<file path="src/rtl/pixel_timing_pkg.sv">
// Shared display timing constants, coordinate type and colour/output bundles
// used by the pixel scanner and its per-axis counter.
package pixel_timing_pkg;

  localparam int H_ACTIVE_DEF = 640;
  localparam int H_FP_DEF     = 16;
  localparam int H_SYNC_DEF   = 96;
  localparam int H_BP_DEF     = 48;

  localparam int V_ACTIVE_DEF = 480;
  localparam int V_FP_DEF     = 10;
  localparam int V_SYNC_DEF   = 2;
  localparam int V_BP_DEF     = 33;

  localparam int COORD_W = 10;

  typedef logic [COORD_W-1:0] coord_t;

  typedef struct packed {
    logic [7:0] r;
    logic [7:0] g;
    logic [7:0] b;
  } rgb_t;

  typedef struct packed {
    rgb_t rgb;
    logic hs;
    logic vs;
    logic de;
  } vga_t;

  function automatic int axis_total(input int active, input int fp, input int sync, input int bp);
    return active + fp + sync + bp;
  endfunction

  localparam int H_TOTAL = axis_total(H_ACTIVE_DEF, H_FP_DEF, H_SYNC_DEF, H_BP_DEF);
  localparam int V_TOTAL = axis_total(V_ACTIVE_DEF, V_FP_DEF, V_SYNC_DEF, V_BP_DEF);

endpackage

</file>
<file path="src/rtl/pixel_scanner_if.sv">
// Pixel request/shade bus and registered display outputs of the scanner.
interface pixel_scanner_if;
  import pixel_timing_pkg::*;

  coord_t     pixel_x;
  coord_t     pixel_y;
  logic       pixel_valid;
  logic       frame_start;
  logic [7:0] rgb_r;
  logic [7:0] rgb_g;
  logic [7:0] rgb_b;
  logic [7:0] vga_r;
  logic [7:0] vga_g;
  logic [7:0] vga_b;
  logic       vga_hs;
  logic       vga_vs;
  logic       vga_de;

  modport master (
    output pixel_x, pixel_y, pixel_valid, frame_start,
    output vga_r, vga_g, vga_b, vga_hs, vga_vs, vga_de,
    input  rgb_r, rgb_g, rgb_b
  );

  modport slave (
    input  pixel_x, pixel_y, pixel_valid, frame_start,
    input  vga_r, vga_g, vga_b, vga_hs, vga_vs, vga_de,
    output rgb_r, rgb_g, rgb_b
  );

endinterface

</file>
<file path="src/rtl/sync_counter.sv">
// One display axis: position counter with wrap, plus active-area and
// sync-window decode. The next count is exported so the caller can register
// derived outputs in step with the counter.
module sync_counter
  import pixel_timing_pkg::*;
#(
  parameter int ACTIVE = H_ACTIVE_DEF,
  parameter int FP     = H_FP_DEF,
  parameter int SYNC   = H_SYNC_DEF,
  parameter int BP     = H_BP_DEF
) (
  input  logic   clk,
  input  logic   rst,
  input  logic   advance_i,
  output coord_t cnt_o,
  output coord_t cnt_next_o,
  output logic   wrap_o,
  output logic   active_next_o,
  output logic   sync_o
);

  localparam coord_t LAST       = coord_t'(axis_total(ACTIVE, FP, SYNC, BP) - 1);
  localparam coord_t ACT_END    = coord_t'(ACTIVE);
  localparam coord_t SYNC_START = coord_t'(ACTIVE + FP);
  localparam coord_t SYNC_END   = coord_t'(ACTIVE + FP + SYNC);

  coord_t cnt_q;
  coord_t cnt_d;

  // NOTE: every variable written here gets a default first, so no path leaves it unassigned and no latch is inferred.
  always_comb begin
    cnt_d = cnt_q;
    if (advance_i) begin
      cnt_d = (cnt_q == LAST) ? '0 : cnt_q + coord_t'(1);
    end
  end

  // NOTE: flops take non-blocking assignments so every register samples pre-edge values together.
  always_ff @(posedge clk) begin
    if (rst) begin
      cnt_q <= '0;
    end else begin
      cnt_q <= cnt_d;
    end
  end

  assign cnt_o         = cnt_q;
  assign cnt_next_o    = cnt_d;
  assign wrap_o        = advance_i && (cnt_q == LAST);
  assign active_next_o = (cnt_d < ACT_END);
  assign sync_o        = (cnt_q >= SYNC_START) && (cnt_q < SYNC_END);

endmodule

</file>
<file path="src/rtl/pixel_scanner.sv">
// Raster scanner: walks the screen, requests shaded pixels for the active
// area and emits colour, syncs and data-enable one clock later.
module pixel_scanner
  import pixel_timing_pkg::*;
#(
  parameter int H_ACTIVE = H_ACTIVE_DEF,
  parameter int H_FP     = H_FP_DEF,
  parameter int H_SYNC   = H_SYNC_DEF,
  parameter int H_BP     = H_BP_DEF,
  parameter int V_ACTIVE = V_ACTIVE_DEF,
  parameter int V_FP     = V_FP_DEF,
  parameter int V_SYNC   = V_SYNC_DEF,
  parameter int V_BP     = V_BP_DEF,
  parameter bit SYNC_NEG = 1'b1
) (
  input  logic            clk,
  input  logic            rst,
  input  logic            enable,
  pixel_scanner_if.master scan
);

  coord_t h_cnt, h_next, v_cnt, v_next;
  logic   h_wrap, v_wrap_unused;
  logic   h_act_next, v_act_next;
  logic   h_sync_raw, v_sync_raw;

  sync_counter #(
    .ACTIVE(H_ACTIVE), .FP(H_FP), .SYNC(H_SYNC), .BP(H_BP)
  ) u_h_axis (
    .clk           (clk),
    .rst           (rst),
    .advance_i     (enable),
    .cnt_o         (h_cnt),
    .cnt_next_o    (h_next),
    .wrap_o        (h_wrap),
    .active_next_o (h_act_next),
    .sync_o        (h_sync_raw)
  );

  sync_counter #(
    .ACTIVE(V_ACTIVE), .FP(V_FP), .SYNC(V_SYNC), .BP(V_BP)
  ) u_v_axis (
    .clk           (clk),
    .rst           (rst),
    .advance_i     (h_wrap),
    .cnt_o         (v_cnt),
    .cnt_next_o    (v_next),
    .wrap_o        (v_wrap_unused),
    .active_next_o (v_act_next),
    .sync_o        (v_sync_raw)
  );

  // Coordinates are registered from the next counts so the port bits come
  // straight off flops while still reading zero outside the active area.
  logic   valid_d, valid_q;
  coord_t x_d, x_q, y_d, y_q;

  always_comb begin
    valid_d = h_act_next && v_act_next;
    x_d     = valid_d ? h_next : '0;
    y_d     = valid_d ? v_next : '0;
  end

  always_ff @(posedge clk) begin
    if (rst) begin
      valid_q <= 1'b1;
      x_q     <= '0;
      y_q     <= '0;
    end else begin
      valid_q <= valid_d;
      x_q     <= x_d;
      y_q     <= y_d;
    end
  end

  vga_t vga_d, vga_q;

  always_comb begin
    vga_d.rgb = valid_q ? rgb_t'({scan.rgb_r, scan.rgb_g, scan.rgb_b}) : rgb_t'('0);
    vga_d.hs  = h_sync_raw ^ SYNC_NEG;
    vga_d.vs  = v_sync_raw ^ SYNC_NEG;
    vga_d.de  = valid_q;
  end

  always_ff @(posedge clk) begin
    if (rst) begin
      vga_q.rgb <= '0;
      vga_q.hs  <= SYNC_NEG;
      vga_q.vs  <= SYNC_NEG;
      vga_q.de  <= 1'b0;
    end else if (enable) begin
      vga_q <= vga_d;
    end
  end

  assign scan.pixel_x     = x_q;
  assign scan.pixel_y     = y_q;
  assign scan.pixel_valid = valid_q;
  assign scan.frame_start = (h_cnt == '0) && (v_cnt == '0) && enable;
  assign scan.vga_r       = vga_q.rgb.r;
  assign scan.vga_g       = vga_q.rgb.g;
  assign scan.vga_b       = vga_q.rgb.b;
  assign scan.vga_hs      = vga_q.hs;
  assign scan.vga_vs      = vga_q.vs;
  assign scan.vga_de      = vga_q.de;

endmodule

</file>
<file path="src/flat_wrapper.sv">
// flat-port wrapper written by rule: the top's interface ports become plain ports
module pixel_scanner_flat import pixel_timing_pkg::*;
#(
  parameter int H_ACTIVE = H_ACTIVE_DEF,
  parameter int H_FP     = H_FP_DEF,
  parameter int H_SYNC   = H_SYNC_DEF,
  parameter int H_BP     = H_BP_DEF,
  parameter int V_ACTIVE = V_ACTIVE_DEF,
  parameter int V_FP     = V_FP_DEF,
  parameter int V_SYNC   = V_SYNC_DEF,
  parameter int V_BP     = V_BP_DEF,
  parameter bit SYNC_NEG = 1'b1
)
  (clk, rst, enable, scan_pixel_x, scan_pixel_y, scan_pixel_valid, scan_frame_start, scan_vga_r, scan_vga_g, scan_vga_b, scan_vga_hs, scan_vga_vs, scan_vga_de, scan_rgb_r, scan_rgb_g, scan_rgb_b);
  pixel_scanner_if scan_i ();
  input  logic clk;
  input  logic rst;
  input  logic enable;
  output wire logic [$bits(scan_i.pixel_x)-1:0] scan_pixel_x;
  output wire logic [$bits(scan_i.pixel_y)-1:0] scan_pixel_y;
  output wire logic [$bits(scan_i.pixel_valid)-1:0] scan_pixel_valid;
  output wire logic [$bits(scan_i.frame_start)-1:0] scan_frame_start;
  output wire logic [$bits(scan_i.vga_r)-1:0] scan_vga_r;
  output wire logic [$bits(scan_i.vga_g)-1:0] scan_vga_g;
  output wire logic [$bits(scan_i.vga_b)-1:0] scan_vga_b;
  output wire logic [$bits(scan_i.vga_hs)-1:0] scan_vga_hs;
  output wire logic [$bits(scan_i.vga_vs)-1:0] scan_vga_vs;
  output wire logic [$bits(scan_i.vga_de)-1:0] scan_vga_de;
  input wire logic [$bits(scan_i.rgb_r)-1:0] scan_rgb_r;
  input wire logic [$bits(scan_i.rgb_g)-1:0] scan_rgb_g;
  input wire logic [$bits(scan_i.rgb_b)-1:0] scan_rgb_b;
  assign scan_pixel_x = scan_i.pixel_x;
  assign scan_pixel_y = scan_i.pixel_y;
  assign scan_pixel_valid = scan_i.pixel_valid;
  assign scan_frame_start = scan_i.frame_start;
  assign scan_vga_r = scan_i.vga_r;
  assign scan_vga_g = scan_i.vga_g;
  assign scan_vga_b = scan_i.vga_b;
  assign scan_vga_hs = scan_i.vga_hs;
  assign scan_vga_vs = scan_i.vga_vs;
  assign scan_vga_de = scan_i.vga_de;
  assign scan_i.rgb_r = scan_rgb_r;
  assign scan_i.rgb_g = scan_rgb_g;
  assign scan_i.rgb_b = scan_rgb_b;
  pixel_scanner #(.H_ACTIVE(H_ACTIVE), .H_FP(H_FP), .H_SYNC(H_SYNC), .H_BP(H_BP), .V_ACTIVE(V_ACTIVE), .V_FP(V_FP), .V_SYNC(V_SYNC), .V_BP(V_BP), .SYNC_NEG(SYNC_NEG)) u_core (.clk(clk), .rst(rst), .enable(enable), .scan(scan_i));
endmodule
</file>
<file path="config.mk">
export PLATFORM = asap7
export DESIGN_NAME = pixel_scanner_flat
export DESIGN_NICKNAME = d
export VERILOG_FILES = /design/src/rtl/pixel_timing_pkg.sv /design/src/rtl/pixel_scanner_if.sv /design/src/rtl/sync_counter.sv /design/src/rtl/pixel_scanner.sv /design/src/flat_wrapper.sv
export SDC_FILE = /design/constraint.sdc
export NUM_CORES = 1
export LEC_CHECK = 0
export ABC_AREA = 1
export BUFFER_PORTS_ARGS = -buffer_cell BUFx2_ASAP7_75t_R
export CORE_UTILIZATION = 30
export CORNER = TC
export CTS_CLUSTER_DIAMETER = 8
export DETAILED_ROUTE_END_ITERATION = 6
export GPL_ROUTABILITY_DRIVEN = 0
export PLACE_DENSITY = 0.49
export SLEW_MARGIN = 5
export SYNTH_ARGS = -nofsm -noshare
export SYNTH_HDL_FRONTEND = slang
export SYNTH_SLANG_ARGS = --single-unit
</file>
<file path="constraint.sdc">
# times in ps, capacitances in fF
create_clock -name clk -period 330 [get_ports clk]
set_input_delay 33 -clock clk [delete_from_list [all_inputs] [get_ports clk]]
set_output_delay 33 -clock clk [all_outputs]
set_load 1 [all_outputs]
</file>
==> flow_summary.ini, run 1 <==
[logic_synthesis]
synth.ff_latch_count = 68
netlist_instances = 354
netlist_top_cells_area = DFFHQNx1, NOR3x2, NOR2x1
synth_area_per_cell_um2 = 0.140
syn_nets = 381
synth_top_area_share_pct = 40.1
yosysWarnings = 1
synth_ff_type = DFFHQNx1
synth_largest_area_cell = DFFHQNx1
ys_types = 29
syn-cell-area_um2 = 49.5
async_reset_ff_share_pct = 0
ys_seq_area_share_pct = 40.1

[final_layout]
final_util_pct = 37.9
area_growth_pct = 24.3
drive_above_1_share_pct = 44.8
nets = 489
n_antenna_cell = 0
layout_commonest_cell = BUFx2
final_area_um2 = 61.5
final_cell_mix = BUFx2, DFFHQNx1, INVx1

[sta]
report.final.slew_viol_count = 0
fin_hold_ws_ps = 4.49
fin_crit_sh_pct = 95.3
slew_headroom_pct = 44.5
tns_ps = 0
final_hold_viol_count = 0
rsz0062_at_grt = false
tightest_slew_ps = 177
fmaxAchievable_ghz = 3.18
min_period_ps = 314
skew_ps = 4.11
setup_viol = 0

[place]
dp_hpwl_um = 687
io_buffers = 75
post_dp_cell_area_um2 = 57.9

[clocking]
cts-buffers-inserted = 9
htree_levels = 3
clock-sinks = 68
clock_latency_ps = 63
cts_root_buf = BUFx4
clockBufferDepth = 2
cts_tree = built
clk_pin_slew_ps = 24

[die]
coreArea_um2 = 162
die_w_um = 14.8
initial_utilization_pct = 30.5
die_area_um2 = 220
fp-row-count = 47
die_y_um = 14.8
pin_count = 76

[critical_path]
arrival_ps = 364
worstSetupEndpointType = flip-flop
crit_type = flip-flop to flip-flop
cp.required_ps = 379
worst-path-max-fanout = 7
cp-start-kind = flip-flop

[grt]
track_usage_pct = 5.27
grt_overflow_total = 0
grt_pass1_vias = 2968
grt_pass1_wl_um = 1490
grt_max_degree = 30

[min_path]
hold_path_class = input port to flip-flop

[routing]
drcViolationCount = 0
viasPerCell = 5.53
wl_m2_um = 436
wire_per_inst_um = 1.65
route.m3.wl_um = 393
first_pass_iters = 3
first_iter_violations = 72
num_vias = 3100
ant_nets = 0
wl_m4_um = 51
wl_um = 924

[pwr]
power_leakage_uw = 0.0556
powerDensity_nw_per_um2 = 7740
peakVddDrop_mv = 1.87

[job]
drv_cap = 0

[status]
status = complete, no violations
[path summary, 6_finish.rpt]
kind / endpoint / slack (ps) / from / cells past startpoint
max reg2reg: u_core.scan.pixel_y[0] / 16 / u_core.u_h_axis.cnt_o[4] / 11
min reg2reg: u_core.scan.vga_de / 74 / u_core.scan.vga_de / 2
min: u_core.scan.vga_r[4] / 4 / scan_rgb_r[4] / 3
max: u_core.scan.pixel_y[0] / 16 / u_core.u_h_axis.cnt_o[4] / 11
[cell usage after synthesis, types with 3 or more instances]
library cell,count
DFFHQNx1,68
INVx1,65
NOR2x1,43
AND2x2,33
AO22x1,24
NOR3x2,19
NAND2x1,12
BUFx2,11
OAI21x1,11
AO21x1,8
XOR2x2,8
OR3x1,6
AND4x1,5
INVx2,5
AOI21x1,4
OA21x2,4
OR4x1,4
AND3x1,3
NAND3x1,3
NOR2x2,3
[stage by stage]
step	worst slack [ps]	total power (µW)	cells
final	15.5	476	561
after global routing	0.367	494	561
after CTS	7.55	479	542
after detailed placement	12.7	313	526
after global placement	14.5	313	526
after floorplan	28.9	298	354
[critical path, stage by stage, from the launching register on]
cell	delay (ps)
DFFHQNx1	74
INVx2	17
NAND2x1	16
NOR2x1	21
NAND3x2	25
NOR2x2	21
INVx2	15
NOR2x1	17
OAI21x1	21
NOR2x2	23
BUFx6f	31
NOR3x2	15
[kinds of logic (layout without fill, tap and decap cells)]
| family | after synthesis | count (layout) | synth area share, % |
|---|---|---|---|
| xor gates and xnor gates | 10 | 10 | 3.24 |
| other | 1 | 1 | 0.0884 |
| and+or+nand+nor | 139 | 139 | 34.9 |
| DFF | 68 | 68 | 40.1 |
| AOI/OAI and AO/OA | 51 | 51 | 12.1 |
| buffers and inverters | 85 | 198 | 9.60 |
[power by group]
part	switching, µW	internal [µW]
registers	2.81	250
clock network	92.6	79.0
logic	25.4	26.2
total	121	356
[sequential cells by signal, indices dropped and copies added, names as in the netlist, 8 cells and up]
register               flops
u_core.u_v_axis.cnt_o     10
u_core.scan.pixel_x       10
u_core.u_h_axis.cnt_o     10
u_core.scan.pixel_y       10
u_core.scan.vga_r          8
u_core.scan.vga_g          8
u_core.scan.vga_b          8
[repair_timing]
action	in CTS	in global routing
setup endpoints to repair	0	18
hold endpoints to repair	0	7
setup buffers	0	11
gates resized for setup	0	6
hold buffers	0	7
[layer usage]
metal	GRT usage (%)	share of wire, %	vias up
M3	9.00	43	126
M1	-	-	1305
M5	2.18	4.7	0
M6	0	0	0
M7	0	0	-
M4	1.99	5.5	45
M2	12.8	47	1624
[final cells by class]
cell class,instances,area [µm²]
Multi-Input combinational cell,200,25.1
Clock inverter,4,0.365
Clock buffer,12,1.36
Fill cell,801,101
Tap cell,94,2.74
Inverter,70,3.13
Sequential cell,68,19.8
Tie cell,1,0.0437
Timing Repair Buffer,112,8.98
Note: power is estimated with default switching activity, not from simulation.
==> run 2: changes to the inputs <==
--- a/config.mk
+++ b/config.mk
@@ -13,6 +13,7 @@
 export DETAILED_ROUTE_END_ITERATION = 6
 export GPL_ROUTABILITY_DRIVEN = 0
 export PLACE_DENSITY = 0.49
+export REMOVE_ABC_BUFFERS = 1
 export SLEW_MARGIN = 5
 export SYNTH_ARGS = -nofsm -noshare
 export SYNTH_HDL_FRONTEND = slang
==> run 2 against run 1 <==
Routed wire length increased by 1.2%. Critical endpoint is now u_core.scan.pixel_x[5]. Setup slack got worse by 1.1 ps. Design area decreased by 0.14%. First-iteration DRC count decreased by 49%. Critical path depth decreased by 1. Utilization decreased by 0.054 points. Combinational power decreased by 1%. Die area unchanged. Maximum frequency decreased by 0.35%. Largest power group unchanged.
==> flow_summary.ini, run 2 (same netlist as run 1, synthesis figures left out) <==
[sta]
fmaxAchievable_ghz = 3.17
setup_viol = 0
skew_ps = 4.12
tightest_slew_ps = 182
report.final.slew_viol_count = 0
fin_hold_ws_ps = 3.78
min_period_ps = 316
fin_crit_sh_pct = 95.6
final_hold_viol_count = 0
rsz0062_at_grt = false
slew_headroom_pct = 43.0
fin_ws_ps = 14.4

[grt]
grt_pass1_vias = 3016
grt_pass1_wl_um = 1510
grt_overflow_total = 0
track_usage_pct = 5.39
grt_max_degree = 30

[die]
coreArea_um2 = 162
initial_utilization_pct = 30.5
pin_count = 76
fp-row-count = 47
die_w_um = 14.8
die_area_um2 = 220
die_y_um = 14.8

[critical_path]
arrival_ps = 372
path_buf_inv = 2
worstPathCellList = BUFx3, NOR2x1, NAND2x1, NOR3x1, AND2x2, NOR2x1, AOI21x1, NAND2x2, BUFx10, NOR3x2
worst-path-max-fanout = 12
path_delay_family = simple AND/OR/NAND/NOR gates
slowest_stage = DFFHQNx1
crit_top_cell = NOR2x1
max_stage_delay_ps = 66
crit_type = flip-flop to flip-flop
cp.required_ps = 386
worstSetupEndpointType = flip-flop
cp-start-kind = flip-flop

[pwr]
p_clk_share_pct = 38.7
seq_power_share_pct = 51.0
power_leakage_uw = 0.0559
peakVddDrop_mv = 3.36
switching_share_pct = 23.2
p_sw_uw = 115
p_int_uw = 381
power_frac_comb_pct = 10.3
total_power_uw = 497
powerDensity_nw_per_um2 = 8090

[routing]
first_pass_iters = 3
num_vias = 3112
drcViolationCount = 0
wire_per_inst_um = 1.67
wl_um = 935
viasPerCell = 5.57
first_iter_violations = 37
ant_nets = 0

[clocking]
cts_tree = built
htree_levels = 3
clock-sinks = 68
clock_latency_ps = 63
clk_pin_slew_ps = 22
cts-buffers-inserted = 9
cts_root_buf = BUFx4
clockBufferDepth = 2

[final_layout]
layout_commonest_cell = BUFx2
n_antenna_cell = 0
instances_no_fill = 559
final_cell_mix = BUFx2, DFFHQNx1, INVx1
final_area_um2 = 61.4
nFillCells = 798
nets = 487
drive_above_1_share_pct = 44.1
ff_latch_area_um2 = 19.8
multi_input_area_um2 = 24.9
area_growth_pct = 24.1

[min_path]
hold_path_class = input port to flip-flop

[job]
drv_cap = 0

[place]
dp_hpwl_um = 694
dp_slack_ps = 6.10
post_dp_cell_area_um2 = 57.9
io_buffers = 75
dp_cells = 525

[status]
status = complete, no violations
[run 2: changes by cell type in the layout (fill, tap and decap cells not counted), sizes merged]
cell,delta
INV,-2
[run 2: stage by stage]
step                utilization (%)  setup TNS [ps]
floorplan                         -           -2678
global placement               35.6               0
detailed placement             35.6               0
CTS                            36.9               0
global route                   37.8               0
finish                         37.8               0
[run 2: power groups by stage]
stage	clock, µW	sequential (µW)	combinational (µW)
2_1_floorplan	0	263	29.4
4_1_cts	198	253	50.2
5_1_grt	206	253	54.6
3_3_place_gp	0	263	49.7
3_5_place_dp	0	263	49.6
6_report	192	253	51.1
[run 2: layout make-up]
type | instances | area share, %
inverters | 70 | 5.10
clock buffers | 14 | 2.97
flip-flops and latches | 68 | 32.3
well taps | 94 | 4.46
tie cells | 1 | 0.0712
repair buffers | 110 | 14.4
multi-input cells | 200 | 40.5
clock inverters | 2 | 0.237
[run 2: worst paths after layout]
check                           slack [ps]                      to                startpoint  cells after the start
worst min register to register          74      u_core.scan.vga_de        u_core.scan.vga_de                      2
worst min-delay path                     4      u_core.scan.vga_vs                    enable                      2
worst max register to register          14  u_core.scan.pixel_x[5]  u_core.u_h_axis.cnt_o[6]                     10
worst max-delay path                    14  u_core.scan.pixel_x[5]  u_core.u_h_axis.cnt_o[6]                     10
[run 2: per-layer routing]
metal  wire length, µm  vias up  track usage (%)
M7                   0        -                0
M6                   0        0                0
M5                  28        0             1.67
M4                  77       31             2.80
M3                 390      137             9.19
M2                 438     1643             12.9
M1                   -     1301                -
[run 2: repair_timing]
action	in CTS	in global routing
hold buffers	1	6
setup buffers	0	11
hold endpoints to repair	4	6
setup endpoints to repair	0	15
gates resized for setup	0	1
==> run 3: changes to the inputs <==
--- a/config.mk
+++ b/config.mk
@@ -6,13 +6,13 @@
 export NUM_CORES = 1
 export LEC_CHECK = 0
 export ABC_AREA = 1
-export BUFFER_PORTS_ARGS = -buffer_cell BUFx2_ASAP7_75t_R
 export CORE_UTILIZATION = 30
 export CORNER = TC
 export CTS_CLUSTER_DIAMETER = 8
 export DETAILED_ROUTE_END_ITERATION = 6
+export DONT_BUFFER_PORTS = 1
 export GPL_ROUTABILITY_DRIVEN = 0
-export PLACE_DENSITY = 0.49
+export PLACE_DENSITY = 0.45
 export REMOVE_ABC_BUFFERS = 1
 export SLEW_MARGIN = 5
 export SYNTH_ARGS = -nofsm -noshare
==> run 3 against run 2 <==
Combinational power shrank 12%. Power shrank 1.1%. Worst hold slack gained 1.6 ps. Clock power is essentially flat. Non-clock buffer count shrank 50. Design area shrank 6.5%. Global-route usage grew 0.082 points. Maximum frequency grew 1.5%. Critical endpoint is now u_core.scan.pixel_x[2]. Largest cell class unchanged. Largest power group unchanged.
==> flow_summary.ini, run 3 (same netlist as run 1, synthesis figures left out) <==
[pwr]
power_frac_comb_pct = 9.2
power_leakage_uw = 0.0485
p_sw_uw = 114
p_int_uw = 377
p_clk_share_pct = 39.2
powerDensity_nw_per_um2 = 8550
peakVddDrop_mv = 2.68
seq_power_share_pct = 51.6
switching_share_pct = 23.3

[die]
pin_count = 76
coreArea_um2 = 162
initial_utilization_pct = 30.5
die_w_um = 14.8
die_y_um = 14.8
die_area_um2 = 220
fp-row-count = 47

[place]
post_dp_cell_area_um2 = 52.2
dp_hpwl_um = 664
io_buffers = 0
dp_slack_ps = 14.4

[sta]
fmaxAchievable_ghz = 3.21
rsz0062_at_grt = false
fin_ws_ps = 18.9
report.final.slew_viol_count = 0
min_period_ps = 311
tightest_slew_ps = 187
fin_crit_sh_pct = 94.3
skew_ps = 4.01
final_hold_viol_count = 0
tns_ps = 0
setup_viol = 0
slew_headroom_pct = 41.4

[final_layout]
n_antenna_cell = 0
layout_commonest_cell = DFFHQNx1
final_area_um2 = 57.4
final_util_pct = 35.4
final_cell_mix = DFFHQNx1, INVx1, NOR2x1, BUFx2, AND2x2
drive_above_1_share_pct = 37.4
nets = 437
area_growth_pct = 16.0

[status]
status = complete, no violations

[routing]
wl_um = 947
first_iter_violations = 41
ant_nets = 0
wire_per_inst_um = 1.86
viasPerCell = 5.64
num_vias = 2864
drcViolationCount = 0
first_pass_iters = 3

[min_path]
hold_path_class = input port to flip-flop

[clocking]
cts_root_buf = BUFx4
clockBufferDepth = 2
cts_tree = built
clock_latency_ps = 63
clk_pin_slew_ps = 23
cts-buffers-inserted = 9
htree_levels = 3
clock-sinks = 68

[critical_path]
crit_type = flip-flop to flip-flop
worst-path-max-fanout = 13
arrival_ps = 367
cp-start-kind = flip-flop
worstSetupEndpointType = flip-flop
cp.required_ps = 386

[grt]
grt_pass1_vias = 2790
track_usage_pct = 5.48
grt_overflow_total = 0
grt_pass1_wl_um = 1490
grt_max_degree = 30

[job]
drv_cap = 0
run 3: path summary, 6_finish.rpt:
check	start	slack, ps	cells after the start	endpoint
hold / removal	scan_rgb_g[1]	5	3	u_core.scan.vga_g[1]
setup / recovery	u_core.u_h_axis.cnt_o[4]	19	9	u_core.scan.pixel_x[2]
hold reg to reg	u_core.scan.vga_de	73	2	u_core.scan.vga_de
setup reg to reg	u_core.u_h_axis.cnt_o[4]	19	9	u_core.scan.pixel_x[2]
run 3: cell type report:
| cell class | instances | area (µm²) |
|---|---|---|
| multi-input cells | 200 | 24.9 |
| fillers | 704 | 105 |
| flip-flops and latches | 68 | 19.8 |
| tie cells | 1 | 0.0437 |
| clock buffers | 13 | 1.79 |
| repair buffers | 60 | 4.86 |
| inverters | 70 | 3.13 |
| well taps | 94 | 2.74 |
| clock inverters | 2 | 0.146 |
run 3: power by group through the flow:
stage               Combinational, µW  Sequential, µW  Clock (µW)
floorplan                        29.4             263           0
detailed placement               34.9             263           0
global placement                 35.2             263           0
global route                     48.3             254         206
CTS                              42.7             253         199
finish                           45.1             253         193
run 3: through the flow:
stage,hold WS [ps],power (µW),std cells
floorplan,30.4,293,339
global placement,33.8,299,448
detailed placement,33.9,298,448
CTS,0.0758,495,490
global route,0.0963,508,508
finish,5.35,491,508
run 3: what timing repair did:
| item | in CTS | in global routing |
|---|---|---|
| hold buffers | 27 | 16 |
| endpoints found under the hold margin | 45 | 16 |
| setup buffers | 0 | 2 |
| resized for setup | 0 | 1 |
| setup endpoints to repair | 0 | 9 |
run 3: critical path, stage by stage, from the launching register on:
cell,delay [ps]
DFFHQNx1,70
NOR2x1,32
NAND2x1,32
NOR3x1,33
AND2x2,29
NOR2x1,17
AOI21x1,16
NAND2x2,17
BUFx10,37
NOR3x2,16
run 3: per-layer routing:
| layer | up-vias | routed length (µm) | GRT usage [%] |
|---|---|---|---|
| M1 | 1200 | - | - |
| M7 | - | 0 | 0 |
| M5 | 0 | 24 | 1.60 |
| M4 | 32 | 100 | 3.21 |
| M2 | 1511 | 394 | 12.4 |
| M3 | 121 | 427 | 9.72 |
| M6 | 0 | 0 | 0 |
